## config.mk

```make
export PLATFORM = ihp-sg13g2
export DESIGN_NAME = fpu_sqrt_unit
export DESIGN_NICKNAME = d
export VERILOG_FILES = /design/src/rtl/fpu_sqrt_unit.sv
export SDC_FILE = /design/constraint.sdc
export NUM_CORES = 1
export LEC_CHECK = 0
export BUFFER_PORTS_ARGS = -buffer_cell sg13g2_buf_2
export CORE_UTILIZATION = 61
export DETAILED_ROUTE_END_ITERATION = 8
export PLACE_DENSITY = 0.87
export SKIP_CTS_REPAIR_TIMING = 1
export SYNTH_ARGS = -nofsm -noshare
export SYNTH_HDL_FRONTEND = slang
export SYNTH_SLANG_ARGS = --single-unit
```

## constraint.sdc

```tcl
create_clock -name clk -period 3.3 [get_ports clk]
set_input_delay 0.66 -clock clk [delete_from_list [all_inputs] [get_ports clk]]
set_output_delay 0.66 -clock clk [all_outputs]
set_load 0.05 [all_outputs]
```

## src/rtl/fpu_sqrt_unit.sv

```systemverilog
// Iterative IEEE-754 single-precision square root, round-to-nearest-even, fixed latency 26/BITS_PER_CYCLE+2.
// Optional feature macro FPU_SQRT_DENORM_EN: normalise denormal inputs instead of flushing them to signed zero.
module fpu_sqrt_unit #(
   parameter int BITS_PER_CYCLE = 1
) (
   input  logic        clk,
   input  logic        reset_n,
   input  logic        s_axis_a_tvalid,
   input  logic [31:0] s_axis_a_tdata,
   output logic        m_axis_result_tvalid,
   output logic [31:0] m_axis_result_tdata,
   output logic        busy
);

   localparam int          NITER = 26 / BITS_PER_CYCLE;
   localparam logic [4:0]  LAST  = 5'(NITER - 1);
   localparam logic [31:0] QNAN  = 32'h7FC0_0000;

   typedef enum logic [1:0] {S_IDLE, S_SETUP, S_ITER, S_ROUND} state_t;

   state_t      r_state;
   logic [31:0] r_opnd;
   logic        r_spec;
   logic [31:0] r_spec_val;
   logic [7:0]  r_exp;
   logic [51:0] r_x;
   logic [25:0] r_q;
   logic [29:0] r_rem;
   logic [4:0]  r_cnt;

   logic        w_spec;
   logic [31:0] w_spec_val;
   logic [23:0] w_mant;
   logic [9:0]  w_eff_exp;
   logic [51:0] w_x_init;
   logic [7:0]  w_exp_init;
   logic [51:0] w_x;
   logic [25:0] w_q;
   logic [29:0] w_rem;
   logic [29:0] w_trial;
   logic [29:0] w_test;

   // Round-to-nearest-even on the 26-bit root; a carry out lands as an all-zero fraction with exponent+1.
   function automatic logic [31:0] round_pack(input logic [7:0] exp_in, input logic [25:0] q,
                                              input logic rem_nz);
      logic        rnd;
      logic        stk;
      logic        inc;
      logic [24:0] sig;
      rnd = q[1];
      stk = q[0] | rem_nz;
      inc = rnd & (stk | q[2]);
      sig = {1'b0, q[25:2]} + {24'h0, inc};
      return {1'b0, exp_in + {7'h0, sig[24]}, sig[22:0]};
   endfunction

`ifdef FPU_SQRT_DENORM_EN
   logic [4:0] w_lz;

   function automatic logic [4:0] clz24(input logic [23:0] v);
      logic [4:0] n;
      logic       found;
      n     = 5'd24;
      found = 1'b0;
      for (int i = 23; i >= 0; i--) begin
         if (!found && v[i]) begin
            n     = 5'(23 - i);
            found = 1'b1;
         end
      end
      return n;
   endfunction
`endif

   // Operand classification and radicand load for SETUP
   always_comb begin
      w_spec     = 1'b0;
      w_spec_val = 32'h0;
      w_mant     = {1'b1, r_opnd[22:0]};
      w_eff_exp  = {2'b00, r_opnd[30:23]};
`ifdef FPU_SQRT_DENORM_EN
      w_lz       = clz24({1'b0, r_opnd[22:0]});
`endif
      if (r_opnd[30:23] == 8'hFF) begin
         w_spec     = 1'b1;
         w_spec_val = ((r_opnd[22:0] != 23'h0) || r_opnd[31]) ? QNAN : 32'h7F80_0000;
      end else if (r_opnd[30:0] == 31'h0) begin
         w_spec     = 1'b1;
         w_spec_val = r_opnd;
      end else if (r_opnd[30:23] == 8'h00) begin
`ifdef FPU_SQRT_DENORM_EN
         if (r_opnd[31]) begin
            w_spec     = 1'b1;
            w_spec_val = QNAN;
         end else begin
            w_mant    = {1'b0, r_opnd[22:0]} << w_lz;
            w_eff_exp = 10'd1 - {5'h0, w_lz};
         end
`else
         w_spec     = 1'b1;
         w_spec_val = {r_opnd[31], 31'h0};
`endif
      end else if (r_opnd[31]) begin
         w_spec     = 1'b1;
         w_spec_val = QNAN;
      end
      w_x_init   = w_eff_exp[0] ? {1'b0, w_mant, 27'h0} : {w_mant, 28'h0};
      w_exp_init = 8'((w_eff_exp + (w_eff_exp[0] ? 10'd127 : 10'd126)) >> 1);
   end

   // Restoring square-root steps, BITS_PER_CYCLE root bits per clock
   always_comb begin
      w_x     = r_x;
      w_q     = r_q;
      w_rem   = r_rem;
      w_trial = 30'h0;
      w_test  = 30'h0;
      for (int i = 0; i < BITS_PER_CYCLE; i++) begin
         w_trial = {w_rem[27:0], w_x[51:50]};
         w_test  = {2'b00, w_q, 2'b01};
         if (w_trial >= w_test) begin
            w_rem = w_trial - w_test;
            w_q   = {w_q[24:0], 1'b1};
         end else begin
            w_rem = w_trial;
            w_q   = {w_q[24:0], 1'b0};
         end
         w_x = {w_x[49:0], 2'b00};
      end
   end

   always_ff @(posedge clk) begin
      if (!reset_n) begin
         r_state              <= S_IDLE;
         m_axis_result_tvalid <= 1'b0;
         m_axis_result_tdata  <= 32'h0;
         busy                 <= 1'b0;
      end else begin
         m_axis_result_tvalid <= 1'b0;
         case (r_state)
            S_IDLE: begin
               if (s_axis_a_tvalid) begin
                  r_opnd  <= s_axis_a_tdata;
                  busy    <= 1'b1;
                  r_state <= S_SETUP;
               end
            end
            S_SETUP: begin
               r_spec     <= w_spec;
               r_spec_val <= w_spec_val;
               r_exp      <= w_exp_init;
               r_x        <= w_x_init;
               r_q        <= 26'h0;
               r_rem      <= 30'h0;
               r_cnt      <= 5'h0;
               r_state    <= S_ITER;
            end
            S_ITER: begin
               r_x   <= w_x;
               r_q   <= w_q;
               r_rem <= w_rem;
               r_cnt <= r_cnt + 5'd1;
               if (r_cnt == LAST) r_state <= S_ROUND;
            end
            S_ROUND: begin
               m_axis_result_tvalid <= 1'b1;
               m_axis_result_tdata  <= r_spec ? r_spec_val : round_pack(r_exp, r_q, r_rem != 30'h0);
               busy                 <= 1'b0;
               r_state              <= S_IDLE;
            end
            default: r_state <= S_IDLE;
         endcase
      end
   end

endmodule

```

## ihp-sg13g2_excerpts/config.mk

```make
# From ihp-sg13g2/config.mk (excerpt)
# The design's config.mk overrides what is set with ?=.
export DONT_USE_CELLS += \
sg13g2_lgcp_1 \
sg13g2_sighold \
sg13g2_slgcp_1 \
sg13g2_dfrbp_2
export IO_PLACER_V ?= Metal2
export IO_PLACER_H ?= Metal3
export CORE_MARGIN ?= 17.5
export PLACE_DENSITY ?= 0.65
export MIN_ROUTING_LAYER    ?= Metal2
export MAX_ROUTING_LAYER    ?= Metal5
```

## ihp-sg13g2_excerpts/tech.lef

```lef
# From ihp-sg13g2/lef/sg13g2_tech.lef (excerpt)
LAYER Metal2
  TYPE ROUTING ;
  DIRECTION VERTICAL ;
  PITCH 0.48 ;
  WIDTH 0.20 ;
END Metal2
LAYER Metal3
  TYPE ROUTING ;
  DIRECTION HORIZONTAL ;
  PITCH 0.42 ;
  WIDTH 0.20 ;
END Metal3
LAYER Metal4
  TYPE ROUTING ;
  DIRECTION VERTICAL ;
  PITCH 0.48 ;
  WIDTH 0.20 ;
END Metal4
LAYER Metal5
  TYPE ROUTING ;
  DIRECTION HORIZONTAL ;
  PITCH 0.42 ;
  WIDTH 0.20 ;
END Metal5
# From ihp-sg13g2/lef/sg13g2_stdcell.lef (excerpt)
SITE CoreSite
  CLASS CORE ;
  SIZE 0.48 BY 3.78 ;
END CoreSite
```

## ihp-sg13g2_excerpts/setRC.tcl

```tcl
# From ihp-sg13g2/setRC.tcl (excerpt)
# Resistance in kohm and capacitance in pF, per um of wire. Final timing uses extracted values instead.
set_layer_rc -layer Metal2 -resistance 2.53519E-03 -capacitance 1.69121E-04
set_layer_rc -layer Metal3 -resistance 1.54329E-03 -capacitance 1.82832E-04
set_layer_rc -layer Metal4 -resistance 6.31424E-04 -capacitance 1.66454E-04
set_layer_rc -layer Metal5 -resistance 6.84051E-04 -capacitance 8.57431E-05
set_wire_rc -signal -resistance 2.07259E-03 -capacitance 1.73072E-04
set_wire_rc -clock -resistance 2.48603E-03 -capacitance 1.44812E-04
```

## ihp-sg13g2_excerpts/cells.lib

```liberty
/* Parts of the Liberty data used for synthesis and timing (excerpt, values as in the source).
   Cells: for some kinds of gate, the type with the most total area after synthesis of run 1. It
   also covers part of the worst setup path after layout of run 1. Some of that path's arcs have
   their delay table, with only the index points near the path's slews and loads. Where several
   tables fit an arc's edges, the slowest sets its delay; tables that set no delay on this path are
   left out. Other cells, attributes and tables are omitted. */
/* ihp-sg13g2/lib/sg13g2_stdcell_typ_1p20V_25C.lib */
library (sg13g2_stdcell_typ_1p20V_25C) {
  delay_model : table_lookup;
  capacitive_load_unit (1,pf);
  leakage_power_unit : "1pW";
  time_unit : "1ns";
  voltage_unit : "1V";
  nom_temperature : 25;
  nom_voltage : 1.2;
  operating_conditions (sg13g2_stdcell_typ_1p20V_25C) {
    process : 1;
    temperature : 25;
    voltage : 1.2;
  }
  lu_table_template (TIMING_DELAY_7x7ds1) {
    variable_1 : input_net_transition;
    variable_2 : total_output_net_capacitance;
  }
  cell (sg13g2_a221oi_1) {
    area : 14.5152;
    pin (Y) {
      direction : "output";
      function : "!((A1*A2)+(B1*B2)+C1)";
      max_capacitance : 0.3;
      timing () {
        related_pin : "B1";
        timing_sense : negative_unate;
        timing_type : combinational;
        when : "(A1 * !A2 * B2 * !C1)";
        cell_rise (TIMING_DELAY_7x7ds1) {
          index_1 ("0.0186, 0.0966, 0.174");
          index_2 ("0.001, 0.0234");
          values ( \
            "0.0954356, 0.296232", \
            "0.122105, 0.32595", \
            "0.141586, 0.351917" \
          );
        }
      }
    }
    pin (A1) {
      direction : "input";
      capacitance : 0.00296655;
      rise_capacitance : 0.00294125;
      fall_capacitance : 0.00299185;
    }
    pin (A2) {
      direction : "input";
      capacitance : 0.00300247;
      rise_capacitance : 0.00305076;
      fall_capacitance : 0.00295419;
    }
    pin (B1) {
      direction : "input";
      capacitance : 0.00292453;
      rise_capacitance : 0.00291621;
      fall_capacitance : 0.00293285;
    }
    pin (B2) {
      direction : "input";
      capacitance : 0.00302059;
      rise_capacitance : 0.00308525;
      fall_capacitance : 0.00295594;
    }
    pin (C1) {
      direction : "input";
      capacitance : 0.0028559;
      rise_capacitance : 0.00293337;
      fall_capacitance : 0.00277843;
    }
  }
  cell (sg13g2_dfrbpq_1) {
    area : 48.9888;
    cell_leakage_power : 510.516;
    pin (Q) {
      direction : "output";
      function : "IQ";
      max_capacitance : 0.3;
    }
    pin (CLK) {
      direction : "input";
      capacitance : 0.00276968;
      rise_capacitance : 0.00296935;
      fall_capacitance : 0.00253673;
    }
    pin (D) {
      direction : "input";
      capacitance : 0.00141962;
      rise_capacitance : 0.00140953;
      fall_capacitance : 0.00142972;
    }
    pin (RESET_B) {
      direction : "input";
      capacitance : 0.00508666;
      rise_capacitance : 0.00509659;
      fall_capacitance : 0.00507838;
    }
    ff (IQ,IQN) {
      clear : "RESET_B'";
      clocked_on : "CLK";
      next_state : "D";
    }
  }
  cell (sg13g2_inv_1) {
    area : 5.4432;
    pin (Y) {
      direction : "output";
      function : "!(A)";
      max_capacitance : 0.3;
      timing () {
        related_pin : "A";
        timing_sense : negative_unate;
        timing_type : combinational;
        cell_fall (TIMING_DELAY_7x7ds1) {
          index_1 ("0.0186, 0.0966, 0.174");
          index_2 ("0.001, 0.0234");
          values ( \
            "0.0198838, 0.0721482", \
            "0.0396842, 0.11785", \
            "0.0504068, 0.151895" \
          );
        }
      }
    }
    pin (A) {
      direction : "input";
      capacitance : 0.00286745;
      rise_capacitance : 0.0029192;
      fall_capacitance : 0.00281571;
    }
  }
  cell (sg13g2_nand2_1) {
    area : 7.2576;
    cell_leakage_power : 81.2456;
    pin (Y) {
      direction : "output";
      function : "!(A*B)";
      max_capacitance : 0.3;
    }
    pin (A) {
      direction : "input";
      capacitance : 0.00288593;
      rise_capacitance : 0.00292764;
      fall_capacitance : 0.00284422;
    }
    pin (B) {
      direction : "input";
      capacitance : 0.00297812;
      rise_capacitance : 0.00309603;
      fall_capacitance : 0.0028602;
    }
  }
  cell (sg13g2_nand4_1) {
    area : 10.8864;
    pin (Y) {
      direction : "output";
      function : "!(A*B*C*D)";
      max_capacitance : 0.3;
      timing () {
        related_pin : "B";
        timing_sense : negative_unate;
        timing_type : combinational;
        cell_fall (TIMING_DELAY_7x7ds1) {
          index_1 ("0.0186, 0.0966, 0.174");
          index_2 ("0.0234, 0.039");
          values ( \
            "0.249198, 0.371532", \
            "0.281225, 0.404159", \
            "0.311595, 0.435433" \
          );
        }
      }
    }
    pin (A) {
      direction : "input";
      capacitance : 0.00287103;
      rise_capacitance : 0.00290247;
      fall_capacitance : 0.00283958;
    }
    pin (B) {
      direction : "input";
      capacitance : 0.00301034;
      rise_capacitance : 0.00310698;
      fall_capacitance : 0.00291369;
    }
    pin (C) {
      direction : "input";
      capacitance : 0.00302907;
      rise_capacitance : 0.00313842;
      fall_capacitance : 0.00291972;
    }
    pin (D) {
      direction : "input";
      capacitance : 0.00299934;
      rise_capacitance : 0.00312127;
      fall_capacitance : 0.00287742;
    }
  }
  cell (sg13g2_nor2_1) {
    area : 7.2576;
    pin (Y) {
      direction : "output";
      function : "!(A+B)";
      max_capacitance : 0.3;
      timing () {
        related_pin : "A";
        timing_sense : negative_unate;
        timing_type : combinational;
        cell_fall (TIMING_DELAY_7x7ds1) {
          index_1 ("0.174, 0.3294");
          index_2 ("0.001, 0.0234");
          values ( \
            "0.0665129, 0.158645", \
            "0.0866908, 0.21205" \
          );
        }
      }
    }
    pin (A) {
      direction : "input";
      capacitance : 0.00304068;
      rise_capacitance : 0.00301218;
      fall_capacitance : 0.00306918;
    }
    pin (B) {
      direction : "input";
      capacitance : 0.00291906;
      rise_capacitance : 0.00299277;
      fall_capacitance : 0.00284534;
    }
  }
  cell (sg13g2_o21ai_1) {
    area : 9.072;
    cell_leakage_power : 126.64;
    pin (Y) {
      direction : "output";
      function : "!((A1+A2)*B1)";
      max_capacitance : 0.3;
      timing () {
        related_pin : "A2";
        timing_sense : negative_unate;
        timing_type : combinational;
        cell_rise (TIMING_DELAY_7x7ds1) {
          index_1 ("0.0186, 0.0966, 0.174");
          index_2 ("0.001, 0.0234, 0.039");
          values ( \
            "0.0584838, 0.216364, 0.323736", \
            "0.0878974, 0.251992, 0.359716", \
            "0.108542, 0.286795, 0.394957" \
          );
        }
      }
    }
    pin (A1) {
      direction : "input";
      capacitance : 0.00337155;
      rise_capacitance : 0.00346418;
      fall_capacitance : 0.00327892;
    }
    pin (A2) {
      direction : "input";
      capacitance : 0.0033406;
      rise_capacitance : 0.00352754;
      fall_capacitance : 0.00315366;
    }
    pin (B1) {
      direction : "input";
      capacitance : 0.00320963;
      rise_capacitance : 0.00329962;
      fall_capacitance : 0.00311964;
    }
  }
  cell (sg13g2_xnor2_1) {
    area : 14.5152;
    cell_leakage_power : 194.767;
    pin (Y) {
      direction : "output";
      function : "!(A^B)";
      max_capacitance : 0.3;
    }
    pin (A) {
      direction : "input";
      capacitance : 0.00562179;
      rise_capacitance : 0.00565498;
      fall_capacitance : 0.0055886;
    }
    pin (B) {
      direction : "input";
      capacitance : 0.00508831;
      rise_capacitance : 0.00510961;
      fall_capacitance : 0.00506701;
    }
  }
}
```

# Word-level counts from Yosys, hierarchy flattened
# Cells that the tools add are included.
totals:
  reg_bits: 222
  out_inout_bits: 34
  word_cells: 63
classes:
  add_sub_neg: 5
  magnitude_cmp: 1
  n_eq_ne: 7
  muxes: 21
  bitwise_logic: 3
  n_reduce_logical: 14
op_table:
  columns: ["operator", "n"]
  rows:
  - ["32-bit 2-to-1 mux", 4]
  - ["52-bit one-hot mux with 2 select lines", 1]
  - ["30-bit one-hot mux with 2 select lines", 1]
  - ["52-bit 2-to-1 mux", 1]
  - ["26-bit one-hot mux with 2 select lines", 1]
  - ["31-bit logical NOT", 1]
  - ["31-bit 2-to-1 mux", 1]
  - ["30-bit by 28-bit >= comparator with 1-bit output", 1]
  - ["30-bit 2-to-1 mux", 1]
  - ["30-bit nonzero test", 1]
  - ["30-bit by 28-bit subtractor with 30-bit output", 1]
  - ["24-bit by 1-bit adder with 25-bit output", 1]
  - ["23-bit 2-to-1 mux", 1]
  - ["23-bit nonzero test", 1]
  - ["5-bit one-hot mux with 2 select lines", 1]
  - ["8-bit by 7-bit adder with 9-bit output", 1]
  - ["8-bit by 1-bit adder with 8-bit output", 1]
  - ["8-bit equality test (second input constant)", 1]
  - ["8-bit logical NOT", 1]
  - ["2-bit one-hot mux with 4 select lines", 1]
  - ["2-bit AND reduction", 4]
  - ["5-bit by 1-bit adder with 5-bit output (second input constant)", 1]
  - ["5-bit equality test (second input constant)", 1]
  - ["1-bit 2-to-1 mux", 5]
  - ["12 further kinds", 17]

# Depth between registers and ports, before layout
# Gate-level depths: netlist of run 1.
depth:
  depth_word: 7
  ltp_mapped: 16

# Least setup slack after synthesis of run 1
# No wires, ideal clock.
synth_timing:
  path_type: "register to register"
  from: "register r_rem[21]"
  to: "register m_axis_result_tdata[30]"
  setup_time_ns: 0.122
  arrival_ns: 2.034
  required_ns: 3.178
  setup_slack_ns: 1.144
  path_stages_with_launch: 15
  synth_period_minus_slack_ns: 2.156
  path_cell_list: "dfrbpq_1 > buf_4 > nor4_1 > nand4_1 > o21ai_1 > nor4_1 > nand3_1 > nor4_1 > and4_1 > buf_2 > and4_1 > nand3_1 > xor2_1 > o21ai_1 > nor2b_1"
synth_via:
  elab_chain_len: 7
synth_lines:
  columns: ["item", "line", "source"]
  rows:
  - ["from (decl)", "28", "logic [29:0] r_rem;"]
  - ["from (signal assigned)", "161", "r_rem <= w_rem;"]
  - ["30-bit nonzero test", "167", "m_axis_result_tdata <= r_spec ? r_spec_val : round_pack(r_exp, r_q, r_rem != 30'h0);"]
  - ["1-bit OR", "51", "stk = q[0] | rem_nz;"]
  - ["1-bit OR", "52", "inc = rnd & (stk | q[2]);"]
  - ["1-bit AND", "52", null]
  - ["24-bit by 1-bit adder with 25-bit output", "53", "sig = {1'b0, q[25:2]} + {24'h0, inc};"]
  - ["8-bit by 1-bit adder with 8-bit output", "54", "return {1'b0, exp_in + {7'h0, sig[24]}, sig[22:0]};"]
  - ["32-bit 2-to-1 mux", "167", null]
  - ["to (signal assigned)", "167", null]
  - ["to (decl)", "11", "output logic [31:0] m_axis_result_tdata,"]
# Every way passes these cells.
# A chain may end at the register's enable or synchronous reset.

# Final worst setup path of run 1
layout_timing:
  from: "register r_rem[6]"
  to: "register r_rem[2]"
layout_via:
  elab_chain_len: 3
layout_lines:
  columns: ["item", "line", "source"]
  rows:
  - ["30-bit by 28-bit >= comparator with 1-bit output", "121", "if (w_trial >= w_test) begin"]
  - ["30-bit 2-to-1 mux", "121", null]
  - ["30-bit one-hot mux with 2 select lines", "140", "case (r_state)"]
# Every way passes these cells.

# Use of the excerpt's cells after synthesis of run 1
synth_cell_usage:
  columns: ["cell", "n", "total_area_um2"]
  rows:
  - ["dfrbpq_1", 188, 9209.9]
  - ["o21ai_1", 151, 1369.9]
  - ["nand2_1", 183, 1328.1]
  - ["xnor2_1", 71, 1030.6]
  - ["inv_1", 66, 359.3]
  - ["nor2_1", 43, 312.1]
  - ["a221oi_1", 20, 290.3]
  - ["nand4_1", 21, 228.6]
  - ["types not in the excerpt (23)", 517, 5295.0]
  - ["all cells", 1260, 19423.8]

# Worst setup path after layout of run 1, arc by arc
# With extracted wires. A load is pins plus wire; the timer also models wire resistance, so a delay can differ from the table's value at that load.
layout_launch:
  path_type: "register to register"
  launch_clock_arrival_ns: 0.3684
layout_arcs:
  columns: ["cell", "pins", "edge_in_out", "wire_delay_in_ns", "input_slew_ns", "fanout", "output_load_pF", "arc_delay_ns"]
  rows:
  - ["dfrbpq_1", "CLK->Q", "rise->rise", 0.0000, 0.0274, 5, 0.0269, 0.2355]
  - ["inv_1", "A->Y", "rise->fall", 0.0002, 0.1149, 3, 0.0123, 0.0842]
  - ["a221oi_1", "B1->Y", "fall->rise", 0.0001, 0.0618, 4, 0.0172, 0.2565]
  - ["nand3b_1", "B->Y", "rise->fall", 0.0001, 0.2714, 3, 0.0176, 0.2442]
  - ["a221oi_1", "C1->Y", "fall->rise", 0.0003, 0.1950, 4, 0.0187, 0.2612]
  - ["nor2_1", "A->Y", "rise->fall", 0.0001, 0.2895, 1, 0.0062, 0.1084]
  - ["o21ai_1", "A1->Y", "fall->rise", 0.0001, 0.0742, 5, 0.0218, 0.2352]
  - ["nand4_1", "D->Y", "rise->fall", 0.0002, 0.2429, 4, 0.0148, 0.2573]
  - ["nand4_1", "B->Y", "fall->rise", 0.0002, 0.2007, 1, 0.0076, 0.1098]
  - ["nand4_1", "B->Y", "rise->fall", 0.0001, 0.0813, 7, 0.0346, 0.3627]
  - ["buf_1", "A->X", "fall->fall", 0.0008, 0.3970, 6, 0.0228, 0.2021]
  - ["buf_2", "A->X", "fall->fall", 0.0002, 0.0838, 7, 0.0312, 0.1323]
  - ["a21oi_1", "A2->Y", "fall->rise", 0.0002, 0.0606, 1, 0.0069, 0.1057]
  - ["xnor2_1", "B->Y", "rise->fall", 0.0001, 0.0853, 1, 0.0065, 0.0894]
  - ["o21ai_1", "A2->Y", "fall->rise", 0.0001, 0.0636, 1, 0.0028, 0.0883]
layout_path_end:
  arrival_ns: 3.1439
  required_ns: 3.5438
  setup_slack_ns: 0.3999

==> impl_metrics.toml, run 1 <==
[synthesis]
seq_area_frac_synth = 0.4742
synth_compound_area_frac = 0.1455
synth_area_leaders = "sg13g2_dfrbpq_1 (47%), sg13g2_o21ai_1 (7.1%), sg13g2_nand2_1 (6.8%)"
top_post_synthesis_cells_by_count = "sg13g2_dfrbpq_1 (188), sg13g2_nand2_1 (183), sg13g2_o21ai_1 (151)"
share_of_the_synthesized_netlist_area_taken_by_xor_and_xnor_gates = 0.06576
synth_top_area_cell = "sg13g2_dfrbpq_1"
synth-warning-count = 1
synth-simple-area-share = 0.2128
yosys-mux-area-fraction = 0.03083
netlist.area_leader.share = 0.4742
synth_area_per_cell_um2 = 15.42
mappedNetlistArea_um2 = 19420
synthDistinctLibCells = 31
yosys.cell_count.top_type = "sg13g2_dfrbpq_1"
synth_flop_cell = "sg13g2_dfrbpq_1"
combinational_family_with_the_most_area_after_synthesis = "simple AND/OR/NAND/NOR gates"
ys_seq_elements = 188
syn_inst = 1260

[sta]
worst_max_slew_pin_slew_ps = 495.9
relSlewSlack = 0.8022
totalNegativeSetupSlack_ps = 0
holdWs_ps = 271.5
grt_setup_unrepaired = "no"
timing.final.hold_violations = 0
maxSlewViolCount = 0
post-route-worst-setup-slack_ps = 399.9
fanout_violations = 1
highest_achievable_clock_rate_ghz = 0.3448
timing.clock.skew_ps = 6.328
layout_worst_path_cycle_share = 0.8788
period_minus_slack_ps = 2900
timing.final.setup_violations = 0

[floorplan]
core_area_um2 = 30960
floorplan.die.height_um = 213.5
tap_cell_count = 0
num_rows = 46
initial_utilization = 0.6273
die_width_um = 213.5
io_pins = 69
floorplan.die_area_um2 = 45560

[route]
ant_nets = 0
drt-wirelength-per-cell_um = 22.42
remaining_drc_errors = 0
vias_per_cell = 5.988
detailedRoute.firstIterationViolations = 642
routed_wl_um = 34800
firstDrtPassIters = 4
vias = 9293

[place]
pre_cts_slack_ps = 536.1
final_weighted_congestion_in_routability_driven_placement = 0.5160
post-dp-hpwl_um = 25850
port_buffers = 68

[global_route]
first_global_vias = 9039
gr-usage-metal3 = 0.1491
grt_pass1_wl_um = 56120
grtUsagemetal2 = 0.2684
grt_util_all_layers = 0.1023
global_route_layer_with_the_greatest_usage = "Metal2"
grt.metal4_usage = 0.004458
grt_overflow_total = 0
antenna_found_initial = 0
grt_start_max_net_pins = 17

[final_layout]
fill_cell_total_of_the_finished_layout = 1328
area_growth_pct = 16.49
antenna_cells = 0
nNetsFinal = 1585
layout-drive-gt1-share = 0.07732

[worst_hold_path]
worstHoldStart = "r_spec_val[12]$_SDFFCE_PP0P_"
hold_path.class = "reg2reg"
min_to = "r_spec_val[12]$_SDFFCE_PP0P_"
timing.hold.worst_path_depth = 1

[pwr]
power.static_leakage_nw = 669.0
worst_ir_drop_vdd_mv = 4.559
power_per_cell_area_nw_per_um2 = 361.6

[setup_path]
worst_path_most_repeated_cell = "sg13g2_nand4_1"
r2r_setup_slack_ps = 400
worstPathCellList = "inv_1, a221oi_1, nand3b_1, a221oi_1, nor2_1, o21ai_1, nand4_1, nand4_1, nand4_1, buf_1, buf_2, a21oi_1, xnor2_1, o21ai_1"
crit_path_top_delay_cell = "sg13g2_nand4_1"
reg2reg_to = "r_rem[2]$_SDFFCE_PN0P_"
start_kind = "flop"
cp_slowest_stage_delay_ps = 360
worst-endpoint-required_ps = 3540
r2r.worst_path.cells = 14
rr_startpoint = "r_rem[6]$_SDFFCE_PN0P_"
setup.worst_path.class = "reg2reg"
path_max_fanout = 7
worst_ep_arrival_time_ps = 3140
worstSetupEndpointType = "flop"

[clocking]
cts.root.buffer_cell = "sg13g2_buf_8"
numCtsBuffers = 49
cts_tree = "done"
ctsLongestPathBuffers = 3
clk_pin_slew_worst_paths_ps = 30
cts_sinks = 188
count_of_h_tree_levels_built_during_cts = 5
clkLatencyLatePin_ps = 370

[job]
max_cap_viol_count = 0

[run_status]
outcome = "complete, but fails checks"
failed_checks = "max-fanout violations"
where the power goes:
| group | switching, mW | total (mW) | internal [mW] |
|---|---|---|---|
| Sequential | 0.302 | 3.94 | 3.64 |
| Clock | 0.703 | 2.14 | 1.44 |
| Combinational | 1.20 | 2.10 | 0.902 |
| Total | 2.20 | 8.18 | 5.98 |
flip-flops by register name (all words and copies together) (netlist names):
| signal | count |
|---|---|
| r_q | 26 |
| r_rem | 30 |
| r_x | 25 |
| r_opnd | 32 |
| r_state | 2 |
| busy | 1 |
| r_spec | 1 |
| m_axis_result_tvalid | 1 |
| r_spec_val | 25 |
| r_cnt | 5 |
| m_axis_result_tdata | 32 |
| r_exp | 8 |
worst max-delay path, delay by kind of cell (launching register included):
kind	cells	cell delay (ps)
simple gates	5	1080
compound gates	5	960
buf+inv	3	410
flops	1	240
xor+xnor	1	90
metrics by stage:
step                      cells  utilization  total power [mW]  area, um2
final                      1552       0.7308             8.183      22630
after global routing       1552       0.7308             8.559      22630
after CTS                  1552       0.7308             8.163      22630
after detailed placement   1499       0.6815             5.992      21100
after global placement     1499       0.6815             5.919      21100
after floorplan            1447            -             5.668      20780
worst max-delay path by stage:
stage	startpoint	cells after the start	endpoint
3_3_place_gp	r_rem[11]$_SDFFCE_PN0P_	15	r_rem[3]$_SDFFCE_PN0P_
5_1_grt	r_rem[7]$_SDFFCE_PN0P_	14	r_rem[2]$_SDFFCE_PN0P_
3_5_place_dp	r_rem[6]$_SDFFCE_PN0P_	14	r_rem[2]$_SDFFCE_PN0P_
2_1_floorplan	r_rem[21]$_SDFFCE_PN0P_	14	m_axis_result_tdata[30]$_SDFFE_PN0P_
6_report	r_rem[6]$_SDFFCE_PN0P_	14	r_rem[2]$_SDFFCE_PN0P_
4_1_cts	r_rem[6]$_SDFFCE_PN0P_	14	r_rem[2]$_SDFFCE_PN0P_
logic make-up (layout without fill, tap and decap cells):
kind of cell	Yosys count	count (layout)
AOI/OAI and AO/OA	288	288
and+or+nand+nor	482	482
muxes	33	33
xor gates and xnor gates	88	88
DFF	188	188
other	1	188
buffers and inverters	180	285
routing by layer:
layer	routed length [um]	up-vias
Metal1	-	4795
Metal3	14090	347
Metal2	18540	4142
Metal5	46	-
Metal4	2125	9
final cells by class:
class,instances,area (um2),share of cell area
multi-input cells,891,8836,0.3905
tie cells,188,1364,0.06030
clock buffers,49,1504,0.06647
flip-flops and latches,188,9210,0.4070
clock inverters,4,21.77,0.0009622
repair buffers,166,1332,0.05886
inverters,66,359.3,0.01588
cells in the final DEF, fill, tap and decap left out, drive strengths merged, types with 49 or more instances in the layout:
cell type,count
tiehi,188
a21oi,72
o21ai,151
inv,70
nand2b,53
nand2,183
buf,215
dfrbpq,188
xnor2,71
nand3,49
Power figures use the tool's default switching activity.
==> run 2, diff against run 1 <==
--- a/config.mk
+++ b/config.mk
@@ -7,7 +7,9 @@
 export LEC_CHECK = 0
 export BUFFER_PORTS_ARGS = -buffer_cell sg13g2_buf_2
-export CORE_UTILIZATION = 61
+export CELL_PAD_IN_SITES_DETAIL_PLACEMENT = 1
+export CELL_PAD_IN_SITES_GLOBAL_PLACEMENT = 1
+export CORE_UTILIZATION = 52
 export DETAILED_ROUTE_END_ITERATION = 8
-export PLACE_DENSITY = 0.87
+export PLACE_DENSITY = 0.91
 export SKIP_CTS_REPAIR_TIMING = 1
 export SYNTH_ARGS = -nofsm -noshare
==> constraint.sdc (replaced) <==
create_clock -name clk -period 3.3 [get_ports clk]
set_input_delay 0.66 -clock clk [delete_from_list [all_inputs] [get_ports clk]]
set_output_delay 0.66 -clock clk [all_outputs]
set_load 0.005 [all_outputs]
==> impl_metrics.toml, run 2 (same netlist as run 1, synthesis figures left out) <==
[route]
topRoutingLayerUsed = "Metal5"
route.layer.metal2.wl_um = 24000
routed-wl-metal3_um = 16810
metal4RoutedLength_um = 1608
firstDrtPassIters = 5
detailedRoute.firstIterationViolations = 569
vias = 9481
drt-wirelength-per-cell_um = 27.28
ant_nets = 0
remaining_drc_errors = 0
vias_per_cell = 6.093
routed_wl_um = 42450

[sta]
totalNegativeSetupSlack_ps = 0
relSlewSlack = 0.7730
timing.final.hold_violations = 0
fanout_violations = 1
worst_max_slew_pin_slew_ps = 569.3
grt_setup_unrepaired = "no"
timing.final.setup_violations = 0
holdWs_ps = 272.7
timing.clock.skew_ps = 15.55
maxSlewViolCount = 0
layout_worst_path_cycle_share = 0.8789
highest_achievable_clock_rate_ghz = 0.3448
period_minus_slack_ps = 2900

[global_route]
grt_util_all_layers = 0.1086
antenna_found_initial = 0
grt_overflow_total = 0
grt_start_max_net_pins = 17
grt_pass1_wl_um = 67260
first_global_vias = 10010

[clocking]
count_of_h_tree_levels_built_during_cts = 5
ctsLongestPathBuffers = 3
clkLatencyLatePin_ps = 380
cts_tree = "done"
cts_sinks = 188
cts.root.buffer_cell = "sg13g2_buf_8"
numCtsBuffers = 49
clk_pin_slew_worst_paths_ps = 30

[floorplan]
num_rows = 50
floorplan.die_area_um2 = 52110
io_pins = 69
die_width_um = 228.3
initial_utilization = 0.5326
tap_cell_count = 0
core_area_um2 = 36470
floorplan.die.height_um = 228.3

[setup_path]
worstPathCellList = "nor4_1, nand4_1, o21ai_1, nor4_1, nand3_1, nor4_1, and4_1, and4_1, nand3_1, xor2_1, o21ai_1, nor2b_1"
worstSetupEndpointType = "flop"
path_max_fanout = 8
cp-startpoint = "r_rem[15]$_SDFFCE_PN0P_"
worst_ep_arrival_time_ps = 3150
rr_startpoint = "r_rem[15]$_SDFFCE_PN0P_"
r2r.worst_path.cells = 12
cp_slowest_stage_delay_ps = 540
r2r_setup_slack_ps = 400
reg2reg_to = "m_axis_result_tdata[30]$_SDFFE_PN0P_"
timing.critical_path.depth = 12
worst-endpoint-required_ps = 3550
setup.worst_path.class = "reg2reg"
crit_path_top_delay_cell = "sg13g2_nor4_1"
start_kind = "flop"
endpoint = "m_axis_result_tdata[30]$_SDFFE_PN0P_"
worst-path-buf-inv = 0
worst_path_most_repeated_cell = "sg13g2_nor4_1"
critical-path-top-delay-family = "simple AND/OR/NAND/NOR gates"

[final_layout]
layout-drive-gt1-share = 0.07648
final_util = 0.6213
nNetsFinal = 1589
most-common-layout-cells = "sg13g2_dfrbpq_1 (188), sg13g2_tiehi (188), sg13g2_nand2_1 (183)"
biggestRegsByFlops = "m_axis_result_tdata x32, r_opnd x32, r_rem x30"
antenna_cells = 0
area_growth_pct = 16.65
fill_cell_total_of_the_finished_layout = 2453

[run_status]
outcome = "complete, but fails checks"
failed_checks = "max-fanout violations"

[place]
post-dp-hpwl_um = 29550
port_buffers = 68
final_weighted_congestion_in_routability_driven_placement = 0.5017

[job]
max_cap_viol_count = 0

[pwr]
worst_ir_drop_vdd_mv = 6.283
power.static_leakage_nw = 808.8
power_per_cell_area_nw_per_um2 = 368.0

[worst_hold_path]
hold_path.class = "reg2reg"
==> run 2: cell type report <==
cell class              count  area [um2]  share of cell area
flip-flops and latches    188        9210              0.4064
multi-input cells         891        8836              0.3899
clock buffers              49        1504             0.06638
repair buffers            170        1364             0.06021
tie cells                 188        1364             0.06021
inverters                  66       359.3             0.01585
clock inverters             4       21.77           0.0009608
==> run 2: report_power, final <==
part | switching [mW] | internal (mW)
Sequential | 0.313 | 3.64
Combinational | 1.28 | 0.916
Clock | 0.749 | 1.44
Total | 2.34 | 6.00
==> run 2: worst min-delay path by stage <==
stage | from | end | slack (ps) | cells after the start
final | r_spec_val[7]$_SDFFCE_PP0P_ | r_spec_val[7]$_SDFFCE_PP0P_ | 270 | 1
after global routing | r_spec_val[5]$_SDFFCE_PP0P_ | r_spec_val[5]$_SDFFCE_PP0P_ | 290 | 1
after CTS | r_spec_val[8]$_SDFFCE_PP0P_ | r_spec_val[8]$_SDFFCE_PP0P_ | 280 | 1
after detailed placement | r_spec_val[20]$_SDFFCE_PP0P_ | r_spec_val[20]$_SDFFCE_PP0P_ | 260 | 1
after global placement | r_spec_val[18]$_SDFFCE_PP0P_ | r_spec_val[18]$_SDFFCE_PP0P_ | 260 | 1
after floorplan | r_spec_val[17]$_SDFFCE_PP0P_ | r_spec_val[17]$_SDFFCE_PP0P_ | 250 | 1
==> run 2: metrics by stage <==
step | setup WS [ps] | area, um2 | cells | total power [mW]
after global placement | 625.1 | 21110 | 1501 | 5.948
after CTS | 309.0 | 22640 | 1554 | 8.302
after global routing | 137.8 | 22660 | 1556 | 8.723
after detailed placement | 362.1 | 21110 | 1501 | 6.052
after floorplan | 1144 | 20780 | 1447 | 5.660
final | 399.6 | 22660 | 1556 | 8.340
==> run 2: metal layers <==
layer,up-vias,track usage
Metal1,4809,-
Metal2,4418,0.2910
Metal3,249,0.1551
Metal4,5,0.002598
Metal5,-,0
